[config.mk]
export PLATFORM = ihp-sg13g2
export DESIGN_NAME = seq_divider
export DESIGN_NICKNAME = d
export VERILOG_FILES = /design/src/rtl/divider_pkg.sv /design/src/rtl/div_restore_step.sv /design/src/rtl/seq_divider.sv
export SDC_FILE = /design/constraint.sdc
export NUM_CORES = 1
export LEC_CHECK = 0
export ABC_AREA = 1
export BUFFER_PORTS_ARGS = -buffer_cell sg13g2_buf_2
export CAP_MARGIN = 20
export CELL_PAD_IN_SITES_DETAIL_PLACEMENT = 0
export CELL_PAD_IN_SITES_GLOBAL_PLACEMENT = 1
export CORE_MARGIN = 17
export CORE_UTILIZATION = 42
export CTS_BUF_LIST = sg13g2_buf_2 sg13g2_buf_4 sg13g2_buf_8
export CTS_CLUSTER_DIAMETER = 60
export CTS_CLUSTER_SIZE = 7
export DETAILED_ROUTE_END_ITERATION = 12
export PLACE_DENSITY = 0.79
export SLEW_MARGIN = 20
export SYNTH_ARGS = -nofsm -noshare
export SYNTH_HDL_FRONTEND = slang
export SYNTH_HIERARCHICAL = 1
export SYNTH_SLANG_ARGS = --single-unit
[constraint.sdc]
create_clock -name Clk -period 2.9 [get_ports Clk]
set_clock_uncertainty 0.2 [all_clocks]
set_input_delay 0 -clock Clk [delete_from_list [all_inputs] [get_ports Clk]]
set_output_delay 0 -clock Clk [all_outputs]
set_load 0.02 [all_outputs]
[src/rtl/divider_pkg.sv]
// Shared definitions for the sequential restoring divider: FSM encoding and Out field layout.
// No logic of its own; latency and backpressure are defined by the users of this package.
// Out packs {quotient, remainder}, so the quotient field starts at bit WIDTH.
package divider_pkg;

    localparam logic [1:0] IDLE = 2'd0;
    localparam logic [1:0] CALC = 2'd1;
    localparam logic [1:0] FIX  = 2'd2;
    localparam logic [1:0] DONE = 2'd3;

    typedef enum logic [1:0] {
        ST_IDLE = IDLE,
        ST_CALC = CALC,
        ST_FIX  = FIX,
        ST_DONE = DONE
    } state_t;

    localparam int REM_LSB = 0;

    function automatic int quo_lsb(input int width);
        return width;
    endfunction

endpackage

[src/rtl/div_restore_step.sv]
// One restoring-division iteration: shift in a dividend bit, trial-subtract, keep or restore.
// Latency: purely combinational.
// Backpressure: none; the caller decides when to register the result.
module div_restore_step #(
    parameter int WIDTH = 32
) (
    input  logic [WIDTH-1:0] rem_i,
    input  logic             dvd_bit_i,
    input  logic [WIDTH-1:0] dvs_i,
    output logic [WIDTH-1:0] rem_o,
    output logic             q_o
);

    logic [WIDTH:0]   shifted;
    logic [WIDTH-1:0] diff_low;
    logic             borrow_low;

    // A set top bit means the shifted value is >= 2^WIDTH, which always exceeds
    // the divisor; the low WIDTH bits of the difference are then still exact.
    always_comb begin
        shifted                = {rem_i, dvd_bit_i};
        {borrow_low, diff_low} = {1'b0, shifted[WIDTH-1:0]} - {1'b0, dvs_i};
        q_o                    = shifted[WIDTH] | ~borrow_low;
        rem_o                  = q_o ? diff_low : shifted[WIDTH-1:0];
    end

endmodule

[src/rtl/seq_divider.sv]
// Multi-cycle signed/unsigned restoring divider with Start/Busy/Done handshake and divide-by-zero flag.
// Latency: Done WIDTH+2 cycles after the Start cycle, or 1 cycle when B is zero.
// Backpressure: Start is only taken in IDLE; requests while Busy or during Done are dropped.
module seq_divider
    import divider_pkg::*;
#(
    parameter int WIDTH = 32,
    parameter int CNT_W = $clog2(WIDTH + 1)
) (
    input  logic               Clk,
    input  logic               Reset,
    input  logic               Start,
    input  logic               Signed,
    input  logic [WIDTH-1:0]   A,
    input  logic [WIDTH-1:0]   B,
    output logic               Busy,
    output logic               Done,
    output logic               DivByZero,
    output logic [2*WIDTH-1:0] Out
);

    localparam int QUO_LSB = quo_lsb(WIDTH);

    state_t             state_q, state_d;
    logic [CNT_W-1:0]   cnt_q, cnt_d;
    logic [WIDTH-1:0]   rem_q, rem_d;
    logic [WIDTH-1:0]   dvd_q, dvd_d;
    logic [WIDTH-1:0]   dvs_q, dvs_d;
    logic               sgn_q, sgn_d;
    logic               sa_q, sa_d;
    logic               sb_q, sb_d;
    logic               dbz_q, dbz_d;
    logic [2*WIDTH-1:0] out_q, out_d;

    logic [WIDTH-1:0]   step_rem;
    logic               step_q;
    logic [WIDTH-1:0]   a_mag, b_mag, quo_fix, rem_fix;

    div_restore_step #(.WIDTH(WIDTH)) u_step (
        .rem_i     (rem_q),
        .dvd_bit_i (dvd_q[WIDTH-1]),
        .dvs_i     (dvs_q),
        .rem_o     (step_rem),
        .q_o       (step_q)
    );

    // The most-negative value negates to itself, which is its correct unsigned magnitude.
    always_comb begin
        a_mag   = (Signed && A[WIDTH-1]) ? -A : A;
        b_mag   = (Signed && B[WIDTH-1]) ? -B : B;
        quo_fix = (sgn_q && (sa_q ^ sb_q)) ? -dvd_q : dvd_q;
        rem_fix = (sgn_q && sa_q) ? -rem_q : rem_q;
    end

    always_comb begin
        state_d = state_q;
        cnt_d   = cnt_q;
        rem_d   = rem_q;
        dvd_d   = dvd_q;
        dvs_d   = dvs_q;
        sgn_d   = sgn_q;
        sa_d    = sa_q;
        sb_d    = sb_q;
        dbz_d   = dbz_q;
        out_d   = out_q;

        case (state_q)
            ST_IDLE: begin
                if (Start) begin
                    sgn_d = Signed;
                    sa_d  = A[WIDTH-1];
                    sb_d  = B[WIDTH-1];
                    dvd_d = a_mag;
                    dvs_d = b_mag;
                    rem_d = '0;
                    cnt_d = CNT_W'(WIDTH);
                    dbz_d = 1'b0;
                    if (B == '0) begin
                        dbz_d                    = 1'b1;
                        out_d[QUO_LSB +: WIDTH]  = '1;
                        out_d[REM_LSB +: WIDTH]  = A;
                        state_d                  = ST_DONE;
                    end else begin
                        state_d = ST_CALC;
                    end
                end
            end
            ST_CALC: begin
                // Quotient bits shift into the dividend register as its bits are consumed.
                rem_d = step_rem;
                dvd_d = {dvd_q[WIDTH-2:0], step_q};
                cnt_d = cnt_q - CNT_W'(1);
                if (cnt_q == CNT_W'(1)) begin
                    state_d = ST_FIX;
                end
            end
            ST_FIX: begin
                out_d[QUO_LSB +: WIDTH] = quo_fix;
                out_d[REM_LSB +: WIDTH] = rem_fix;
                state_d                 = ST_DONE;
            end
            ST_DONE: begin
                state_d = ST_IDLE;
            end
            default: begin
                state_d = ST_IDLE;
            end
        endcase
    end

    always_ff @(posedge Clk) begin
        if (Reset) begin
            state_q <= ST_IDLE;
            cnt_q   <= '0;
            rem_q   <= '0;
            dvd_q   <= '0;
            dvs_q   <= '0;
            sgn_q   <= 1'b0;
            sa_q    <= 1'b0;
            sb_q    <= 1'b0;
            dbz_q   <= 1'b0;
            out_q   <= '0;
        end else begin
            state_q <= state_d;
            cnt_q   <= cnt_d;
            rem_q   <= rem_d;
            dvd_q   <= dvd_d;
            dvs_q   <= dvs_d;
            sgn_q   <= sgn_d;
            sa_q    <= sa_d;
            sb_q    <= sb_d;
            dbz_q   <= dbz_d;
            out_q   <= out_d;
        end
    end

    assign Busy      = (state_q == ST_CALC) || (state_q == ST_FIX);
    assign Done      = (state_q == ST_DONE);
    assign DivByZero = dbz_q;
    assign Out       = out_q;

endmodule

==> results.yml, run 1 <==
outcome:
  status: "finished, violations left"
  violations: "max-fanout violations, negative setup slack"
placed_design:
  pre_cts_slack_ns: -0.0514
  dp_cells: 2142
  placed_cell_area_um2: 24900
  gp_congestion: 0.490
  port_buffers: 134
  dp_hpwl_um: 38100
synthesis:
  postSynthAreaPerCell_um2: 12.5
  synthesis.area_um2: 22000
  seq_area_frac_synth_pct: 38.2
  syn_inst: 1766
  ys.warnings.count: 4
  synthDistinctLibCells: 33
  ys_ff_latch: 172
global_route:
  grt_overflow: 0
  grt_max_degree: 17
  grt_pass1_vias: 12600
  grtUsageTotal_pct: 9.21
  grt_first_pass_wirelength_um: 77300
  grt_antenna_before_repair: 0
clocking:
  clock-sinks: 172
  cts_tree: "built"
  clock_latency_ns: 0.31
  htree_levels: 5
  numCtsBuffers: 49
  clk_pin_slew_ns: 0.03
  root_buffer: "buf_8"
  clockBufferDepth: 3
floorplanning:
  start_util_pct: 42.5
  dieArea_um2: 69200
  taps: 0
  die_y_um: 263
  ios: 135
  dieWidth_um: 263
  core_um2: 51800
  rows: 60
setup_path:
  rr_worst_depth: 37
  arrival_ns: 2.98
  worst-r2r-setup-slack_ns: -0.09
  r2r-start: "dvs_q[2]$_SDFFE_PP0P_"
  critPathMaxFanout: 7
  cp-end-kind: "flip-flop"
  cpMaxStageDelayCell: "dfrbpq_2"
  slowest_delay_ns: 0.19
  start_kind: "flip-flop"
  critPathRequiredTime_ns: 2.89
  r2r-end: "rem_q[19]$_SDFFE_PP0P_"
  path_class: "reg -> reg"
  critPathMostFrequentCell: "nand2_2"
sta:
  setup_violations: 28
  rsz0062_at_grt: "yes"
  drv_fanout: 1
  maxSlewHeadroom_pct: 75.1
  fin_crit_ns: 2.99
  timing.final.crit_share_pct: 103
  hold_viol: 0
  fmax_mhz: 334
  slew_viol_final: 0
  whs_ns: 0.0411
  worstMarginPinSlew_ns: 0.624
  fin_ws_ns: -0.0908
route:
  vias: 12500
  wirelength_um: 48500
  wl_metal3_um: 21300
  drt_iter0_drc: 556
  wl_metal4_um: 1410
  route.detailed.drc: 0
  wl_metal2_um: 25800
  wl_per_cell_um: 20.6
  via_per_inst: 5.28
  ant_nets: 0
  firstDrtPassIters: 4
worst_hold_path:
  min_to: "rem_q[7]$_SDFFE_PP0P_"
  hold_path_depth: 3
  min_from: "Reset"
  hold_class: "in -> reg"
pwr:
  powerDensity_nw_per_um2: 303
  ir_drop_v: 0.0111
  power_mw: 8.64
  p_leak_nw: 1580
final_layout:
  nNetsFinal: 2418
  drive_gt1_share_pct: 11.7
  area_growth_pct: 29.2
  regArea_um2: 8430
  fin_cells: 2360
  fillers: 3152
  n_antenna_cell: 0
  multiInputGateArea_um2: 11700
  fin_area_um2: 28500
job:
  cap_violations: 0
==> Yosys cell counts <==
cell      count  area [um^2]
a21oi_1     183         1660
buf_4         5         72.6
buf_1        77          559
xor2_1       13          189
a221oi_1      1         14.5
nor2b_2       1         12.7
nor4_1        3         32.7
nand2_2      23          250
a21o_1        9          114
nand3_1      73          662
a22oi_1      36          391
nor2_2       10          109
inv_4         1         10.9
tiehi         1         7.26
nand2b_1     30          272
inv_1       198         1080
buf_8         9          212
nand4_1      13          142
or2_1         2         18.1
a21oi_2       3         43.5
dfrbpq_1    172         8430
xnor2_1      79         1150
nor2b_1      25          227
inv_2         1         7.26
and3_1        1         12.7
nand2_1     261         1890
nand3b_1      1         12.7
and2_1       10         90.7
nor2_1      244         1770
nor3_1       37          336
o21ai_1     233         2110
buf_2         5         45.4
nor3_2        6         98.0
==> layer usage <==
metal   GRT usage [%]  share of wire (%)  vias to the layer above
Metal1              -                  -                     6880
Metal2           22.5                 53                     5372
Metal3           15.0                 44                      219
Metal4         0.0810                2.9                        0
Metal5              0                  0                        -
==> metrics by stage <==
step	utilization (%)	TNS, ns
2_1_floorplan	-	0
3_3_place_gp	48.0	0
3_5_place_dp	48.0	-0.808
4_1_cts	54.1	0
5_1_grt	54.9	-12.11
6_report	54.9	-1.35
==> critical path: cells and delay by family, from the launching register on <==
kind	cells	cell delay [ns]
AOI/OAI and AO/OA	2	0.12
xor gates and xnor gates	1	0.12
buffers and inverters	3	0.28
DFF	1	0.19
and+or+nand+nor	31	1.95
==> where the power goes <==
group,internal [mW],switching (mW)
registers,3.83,0.207
logic,1.02,1.58
clock network,1.25,0.743
total,6.10,2.53
==> state kept, by name, indices dropped and copies added, names as in the netlist <==
name	cells
DivByZero	1
Out	64
cnt_q	6
dvd_q	32
dvs_q	32
rem_q	32
sa_q	1
sb_q	1
sgn_q	1
state_q	2
==> worst max-delay path by stage <==
stage	from	to	slack, ns	cells past startpoint
floorplan	rem_q[1]$_SDFFE_PP0P_	rem_q[12]$_SDFFE_PP0P_	0.16	36
global placement	dvs_q[2]$_SDFFE_PP0P_	rem_q[26]$_SDFFE_PP0P_	0.008	36
detailed placement	rem_q[2]$_SDFFE_PP0P_	rem_q[10]$_SDFFE_PP0P_	-0.05	36
CTS	dvs_q[2]$_SDFFE_PP0P_	rem_q[10]$_SDFFE_PP0P_	0.001	36
global route	dvs_q[2]$_SDFFE_PP0P_	rem_q[19]$_SDFFE_PP0P_	-0.38	37
finish	dvs_q[2]$_SDFFE_PP0P_	rem_q[19]$_SDFFE_PP0P_	-0.09	37
==> cells in the final DEF (no fill, tap or decap), types with 54 or more instances in the layout <==
cell type	Yosys	routed
a21oi_1	183	183
buf_1	77	190
buf_2	5	144
buf_8	9	54
dfrbpq_1	172	168
dlygate4sd3_1	0	111
inv_1	198	210
nand2_1	261	243
nand3_1	73	73
nor2_1	244	242
o21ai_1	233	233
tiehi	1	172
xnor2_1	79	79
==> final cells by class <==
class | count | area share, %
multi-input cells | 1297 | 41.1
flip-flops and latches | 172 | 29.6
repair buffers | 458 | 16.7
tie cells | 172 | 4.39
clock buffers | 49 | 4.06
inverters | 200 | 3.85
clock inverters | 12 | 0.230
==> what timing repair did <==
item / CTS / global route
setup endpoints to repair: 29 / 95
cloned: 0 / 0
gates resized for setup: 5 / 36
setup buffers: 14 / 34
hold buffers: 111 / 0
hold endpoints to repair: 120 / 0
pin swaps: 1 / 19
==> cells by family (layout without fill, tap and decap cells) <==
logic type | count (synthesis) | count (layout) | share of synthesized area (%)
simple gates | 740 | 740 | 27.0
compound gates | 465 | 465 | 19.7
buf+inv | 296 | 719 | 9.01
flops | 172 | 172 | 38.2
xor+xnor | 92 | 92 | 6.06
other cells | 1 | 172 | 0.0329
No activity file was read; power rests on OpenSTA's default activity.
==> run 2, diff against run 1 <==
- CTS_BUF_LIST: sg13g2_buf_2 sg13g2_buf_4 sg13g2_buf_8 -> not set
==> run 2 against run 1 <==
  * The run still ends with max-fanout violations, negative setup slack unresolved
  * First-iteration DRC count is 15% higher
  * Worst setup slack lost 0.0011 ns
  * Maximum frequency is essentially flat
  * Cell count up 0.81%
  * Sequential cell count unchanged
  * Largest power group unchanged
  * Highest routed layer is now Metal5
==> results.yml, run 2 (synthesized netlist as in run 1, its figures left out) <==
clocking:
  htree_levels: 5
  cts_tree: "built"
  root_buffer: "buf_8"
  clockBufferDepth: 3
  clock_latency_ns: 0.37
  clock-sinks: 172
  numCtsBuffers: 49
  clk_pin_slew_ns: 0.03
final_layout:
  nNetsFinal: 2437
  n_antenna_cell: 0
  final_common_cell: "nand2_1"
  fillers: 3093
  utilization_pct: 56.2
  drive_gt1_share_pct: 11.7
  fin_cells: 2379
  final_cell_mix: "nand2_1, nor2_1, o21ai_1, inv_1, buf_1"
  largest_reg_flops: 64
  area_growth_pct: 32.1
route:
  vias: 12700
  via_per_inst: 5.32
  ant_nets: 0
  wl_per_cell_um: 20.7
  wirelength_um: 49300
  drt_iter0_drc: 641
  route.detailed.drc: 0
  firstDrtPassIters: 5
setup_path:
  arrival_ns: 3.05
  critPathLaunch: "dvs_q[2]$_SDFFE_PP0P_"
  cpMaxStageDelayCell: "dfrbpq_2"
  critPathMostFrequentCell: "nand2_2"
  path_class: "reg -> reg"
  crit_end: "rem_q[19]$_SDFFE_PP0P_"
  r2r-end: "rem_q[19]$_SDFFE_PP0P_"
  critPathMaxFanout: 7
  slowest_delay_ns: 0.19
  worst-r2r-setup-slack_ns: -0.09
  start_kind: "flip-flop"
  r2r-start: "dvs_q[2]$_SDFFE_PP0P_"
  cp-end-kind: "flip-flop"
  critPathRequiredTime_ns: 2.95
  rr_worst_depth: 37
placed_design:
  dp_cells: 2142
  dp_hpwl_um: 38100
  port_buffers: 134
  gp_congestion: 0.490
global_route:
  grt_antenna_before_repair: 0
  grt_overflow: 0
  grtUsageTotal_pct: 9.34
  grt_pass1_vias: 12600
  grt_first_pass_wirelength_um: 78300
  grt_max_degree: 17
floorplanning:
  rows: 60
  start_util_pct: 42.5
  dieArea_um2: 69200
  ios: 135
  dieWidth_um: 263
  taps: 0
  core_um2: 51800
  die_y_um: 263
sta:
  hold_viol: 0
  worstMarginPinSlew_ns: 0.631
  slew_viol_final: 0
  fmax_mhz: 334
  fin_ws_ns: -0.0919
  whs_ns: 0.0274
  drv_fanout: 1
  timing.final.crit_share_pct: 103
  rsz0062_at_grt: "yes"
  setup_violations: 27
  fin_crit_ns: 2.99
  maxSlewHeadroom_pct: 74.8
pwr:
  p_leak_nw: 1560
  ir_drop_v: 0.00914
  powerDensity_nw_per_um2: 314
worst_hold_path:
  min_from: "A[3]"
  hold_class: "in -> reg"
outcome:
  status: "finished, violations left"
  violations: "max-fanout violations, negative setup slack"
job:
  cap_violations: 0
run 2: cell types whose count changed in the layout (fill, tap and decap cells not counted), sizes merged:
cell         before  now
dlygate4sd3     111  130
run 2: how the worst min path moves through the flow:
| stage | slack [ns] | to | cells after the start |
|---|---|---|---|
| floorplan | -0.09 | dvd_q[31]$_SDFFE_PP0P_ | 2 |
| global placement | 0.002 | rem_q[7]$_SDFFE_PP0P_ | 2 |
| detailed placement | 0.00003 | rem_q[7]$_SDFFE_PP0P_ | 2 |
| CTS | 0.008 | dvs_q[1]$_SDFFE_PP0P_ | 4 |
| global route | 0.04 | dvs_q[1]$_SDFFE_PP0P_ | 4 |
| finish | 0.03 | dvd_q[7]$_SDFFE_PP0P_ | 8 |
run 2: per-layer routing:
metal,track usage [%],routed length (um),up-vias
Metal1,-,-,6921
Metal2,23.2,26100,5473
Metal3,15.0,21500,263
Metal4,0.0748,1710,2
Metal5,0,2,-
run 2: power by group:
| group | internal, mW | switching, mW |
|---|---|---|
| combinational | 1.05 | 1.59 |
| sequential | 3.83 | 0.208 |
| clock | 1.65 | 0.813 |
| total | 6.52 | 2.61 |
run 2: worst max-delay path, delay by kind of cell, from the launching register on:
family | cells | cell delay [ns]
buffers and inverters | 3 | 0.28
AOI/OAI and AO/OA | 2 | 0.12
and+or+nand+nor | 31 | 1.96
DFF | 1 | 0.19
xor gates and xnor gates | 1 | 0.12
run 2: what timing repair did:
| item | 4_1_cts | 5_1_grt |
|---|---|---|
| endpoints found under the hold margin | 130 | 0 |
| endpoints found under the setup margin | 29 | 99 |
| pin swaps | 1 | 25 |
| setup buffers | 14 | 34 |
| gates resized for setup | 6 | 38 |
| hold buffers | 131 | 0 |
| cloned | 0 | 0 |
run 2: layout make-up:
type,instances,area [um^2],area share [%]
Clock inverter,12,65.3,0.224
Clock buffer,49,1500,5.17
Tie cell,172,1250,4.29
Multi-Input combinational cell,1297,11700,40.2
Timing Repair Buffer,477,5060,17.4
Inverter,200,1100,3.77
Sequential cell,172,8430,29.0
run 2: through the flow:
stage / setup TNS, ns / worst slack, ns / instance area [um^2] / total power, mW
after floorplan: 0 / 0.162 / 23300 / 5.70
after global placement: 0 / 0.00845 / 24900 / 6.40
after detailed placement: -0.808 / -0.0514 / 24900 / 6.43
after CTS: 0 / 0.00121 / 28700 / 9.10
after global routing: -12.26 / -0.384 / 29100 / 9.65
final: -1.31 / -0.0919 / 29100 / 9.13
==> run 3, diff against run 2 <==
- SYNTH_HIERARCHICAL: 1 -> not set
==> run 3 against run 2 <==
  * The flow still finishes with violations (max-fanout violations, negative setup slack)
  * Count of clock-buffer cells in the layout unchanged
  * Maximum frequency is 4.5% lower
  * Final area up 3.3%
  * Largest cell class unchanged
  * Highest routed layer unchanged
==> results.yml, run 3 <==
route:
  wl_metal3_um: 23000
  via_per_inst: 5.46
  wl_metal2_um: 28200
  firstDrtPassIters: 4
  drt_iter0_drc: 736
  wirelength_um: 53700
  vias: 12900
  route.detailed.drc: 0
  wl_per_cell_um: 22.8
  wl_metal4_um: 2410
  ant_nets: 0
global_route:
  grtUsageTotal_pct: 9.51
  grt_pass1_vias: 12300
  grt_overflow: 0
  grt_first_pass_wirelength_um: 77700
  grt_max_degree: 17
  grt_antenna_before_repair: 0
pwr:
  powerDensity_nw_per_um2: 303
  p_int_mw: 6.51
  swShare_pct: 28.5
  power_mw: 9.11
  p_clk_share_pct: 27.1
  ir_drop_v: 0.0125
  p_sw_mw: 2.60
  comb_power_share_pct: 30.9
  p_leak_nw: 1450
  p_seq_share_pct: 42.0
final_layout:
  final_cell_mix: "buf_1, a21oi_1, o21ai_1, tiehi, dfrbpq_1"
  fin_area_um2: 30100
  fillers: 2738
  area_growth_pct: 41.0
  utilization_pct: 60.0
  final_common_cell: "buf_1"
  drive_gt1_share_pct: 18.1
  n_antenna_cell: 0
  nNetsFinal: 2411
  largest_reg_flops: 64
sta:
  fmax_mhz: 319
  drv_fanout: 1
  hold_viol: 0
  setup_violations: 69
  fin_ws_ns: -0.232
  slew_viol_final: 0
  fin_crit_ns: 3.13
  rsz0062_at_grt: "yes"
  worstMarginPinSlew_ns: 0.546
  maxSlewHeadroom_pct: 78.2
  timing.final.crit_share_pct: 108
  tns_ns: -12.32
floorplanning:
  dieArea_um2: 67200
  core_um2: 50100
  start_util_pct: 42.5
  rows: 59
  ios: 135
  taps: 0
  die_y_um: 259
  dieWidth_um: 259
setup_path:
  critPathMaxFanout: 2
  critPathMostFrequentCell: "nor2_2"
  critPathRequiredTime_ns: 2.93
  cpMaxStageDelayCell: "nand4_1"
  start_kind: "primary input"
  path_class: "in -> reg"
  arrival_ns: 3.16
  slowest_delay_ns: 0.18
  cp-end-kind: "flip-flop"
synthesis:
  ys.warnings.count: 1
  ys_ff_latch: 172
  synthesis.area_um2: 21300
  syn_inst: 1618
  postSynthAreaPerCell_um2: 13.2
  synth_top_area_share_pct: 39.5
  synthDistinctLibCells: 34
  synth_comb_area_leader: "simple AND/OR/NAND/NOR gates"
  synthMuxAreaShare_pct: 0
  seq_area_frac_synth_pct: 39.5
  synth_compound_gate_area_share_pct: 20.6
  synth-simple-area-share_pct: 24.7
  synth_xor_area_share_pct: 6.54
  synth_top_cell_by_area: "dfrbpq_1"
  ys_top_cells_by_count: "a21oi_1, nor2_1, nand2_1, o21ai_1, dfrbpq_1"
  synth_area_leaders: "dfrbpq_1, a21oi_1, o21ai_1"
  synth_most_common_cell: "a21oi_1"
  synth_ff_type: "dfrbpq_1"
clocking:
  numCtsBuffers: 49
  clock-sinks: 172
  cts_tree: "built"
  htree_levels: 5
  root_buffer: "buf_8"
  clk_pin_slew_ns: 0.03
  clock_latency_ns: 0.37
  clockBufferDepth: 3
placed_design:
  port_buffers: 134
  placed_cell_area_um2: 24400
  dp_hpwl_um: 38000
  gp_congestion: 0.499
  pre_cts_slack_ns: -0.140
worst_hold_path:
  hold_class: "in -> reg"
job:
  cap_violations: 0
outcome:
  status: "finished, violations left"
  violations: "max-fanout violations, negative setup slack"
[run 3: cell types whose count changed after synthesis, moves of 14 or more]
| cell | previous run | this run |
|---|---|---|
| nor2_1 | 244 | 195 |
| nor4_1 | 3 | 17 |
| a22oi_1 | 36 | 1 |
| o21ai_1 | 233 | 188 |
| nor3_1 | 37 | 59 |
| a21oi_1 | 183 | 274 |
| inv_1 | 198 | 147 |
| nor2_2 | 10 | 32 |
| nand3_1 | 73 | 45 |
| nand2_1 | 261 | 192 |
[run 3: timing repair]
| item | in CTS | in global routing |
|---|---|---|
| gates resized for setup | 0 | 195 |
| endpoints found under the hold margin | 141 | 3 |
| pin swaps | 1 | 70 |
| setup buffers | 1 | 133 |
| endpoints found under the setup margin | 26 | 102 |
| hold buffers | 122 | 2 |
[run 3: power groups by stage]
stage                     registers, mW  logic, mW  clock network [mW]
after floorplan                    3.82       1.57                   0
after global placement             3.84       2.24                   0
after detailed placement           3.85       2.26                   0
after CTS                          3.82       2.40                2.50
after global routing               3.85       3.12                2.61
final                              3.82       2.81                2.47
[run 3: final timing paths]
check | startpoint | end | slack, ns | cells past startpoint
setup / recovery | B[2] | dvs_q[31]$_SDFFE_PP0P_ | -0.23 | 36
hold reg to reg | Out[54]$_SDFFE_PP0P_ | Out[54]$_SDFFE_PP0P_ | 0.11 | 2
hold / removal | A[8] | Out[8]$_SDFFE_PP0P_ | 0.06 | 4
setup reg to reg | dvd_q[1]$_SDFFE_PP0P_ | Out[48]$_SDFFE_PP0P_ | 0.03 | 32
[run 3: kinds of logic (layout without fill, tap and decap cells)]
kind of cell / count (synthesis) / in the layout
simple gates: 627 / 627
compound gates: 476 / 476
flops: 172 / 172
other cells: 1 / 172
buf+inv: 246 / 810
xor+xnor: 96 / 96
[run 3: final cells by class]
| cell class | count | area (um^2) | share of cell area [%] |
|---|---|---|---|
| tie | 172 | 1250 | 4.15 |
| inverter | 154 | 882 | 2.93 |
| sequential | 172 | 8440 | 28.1 |
| multi-input combinational | 1199 | 11600 | 38.7 |
| clock inverter | 12 | 65.3 | 0.217 |
| clock buffer | 49 | 1500 | 5.00 |
| timing repair buffer | 595 | 6300 | 21.0 |
[run 3: per-layer routing]
layer | share of wire [%] | global-route usage (%)
Metal5 | 0.067 | 0
Metal4 | 4.5 | 0.313
Metal3 | 43 | 15.6
Metal2 | 53 | 23.0
[run 3: per-stage QoR]
| stage | hold slack (ns) | instances |
|---|---|---|
| 2_1_floorplan | -0.0903 | 1789 |
| 3_3_place_gp | 0.0227 | 2040 |
| 3_5_place_dp | 0.0245 | 2040 |
| 4_1_cts | 0.00489 | 2224 |
| 5_1_grt | 0.0448 | 2353 |
| 6_report | 0.0561 | 2353 |
[run 3: critical path, delay by kind of cell]
kind            cells  cell delay, ns
simple gates       25            2.45
buf+inv             9            0.58
compound gates      2            0.15
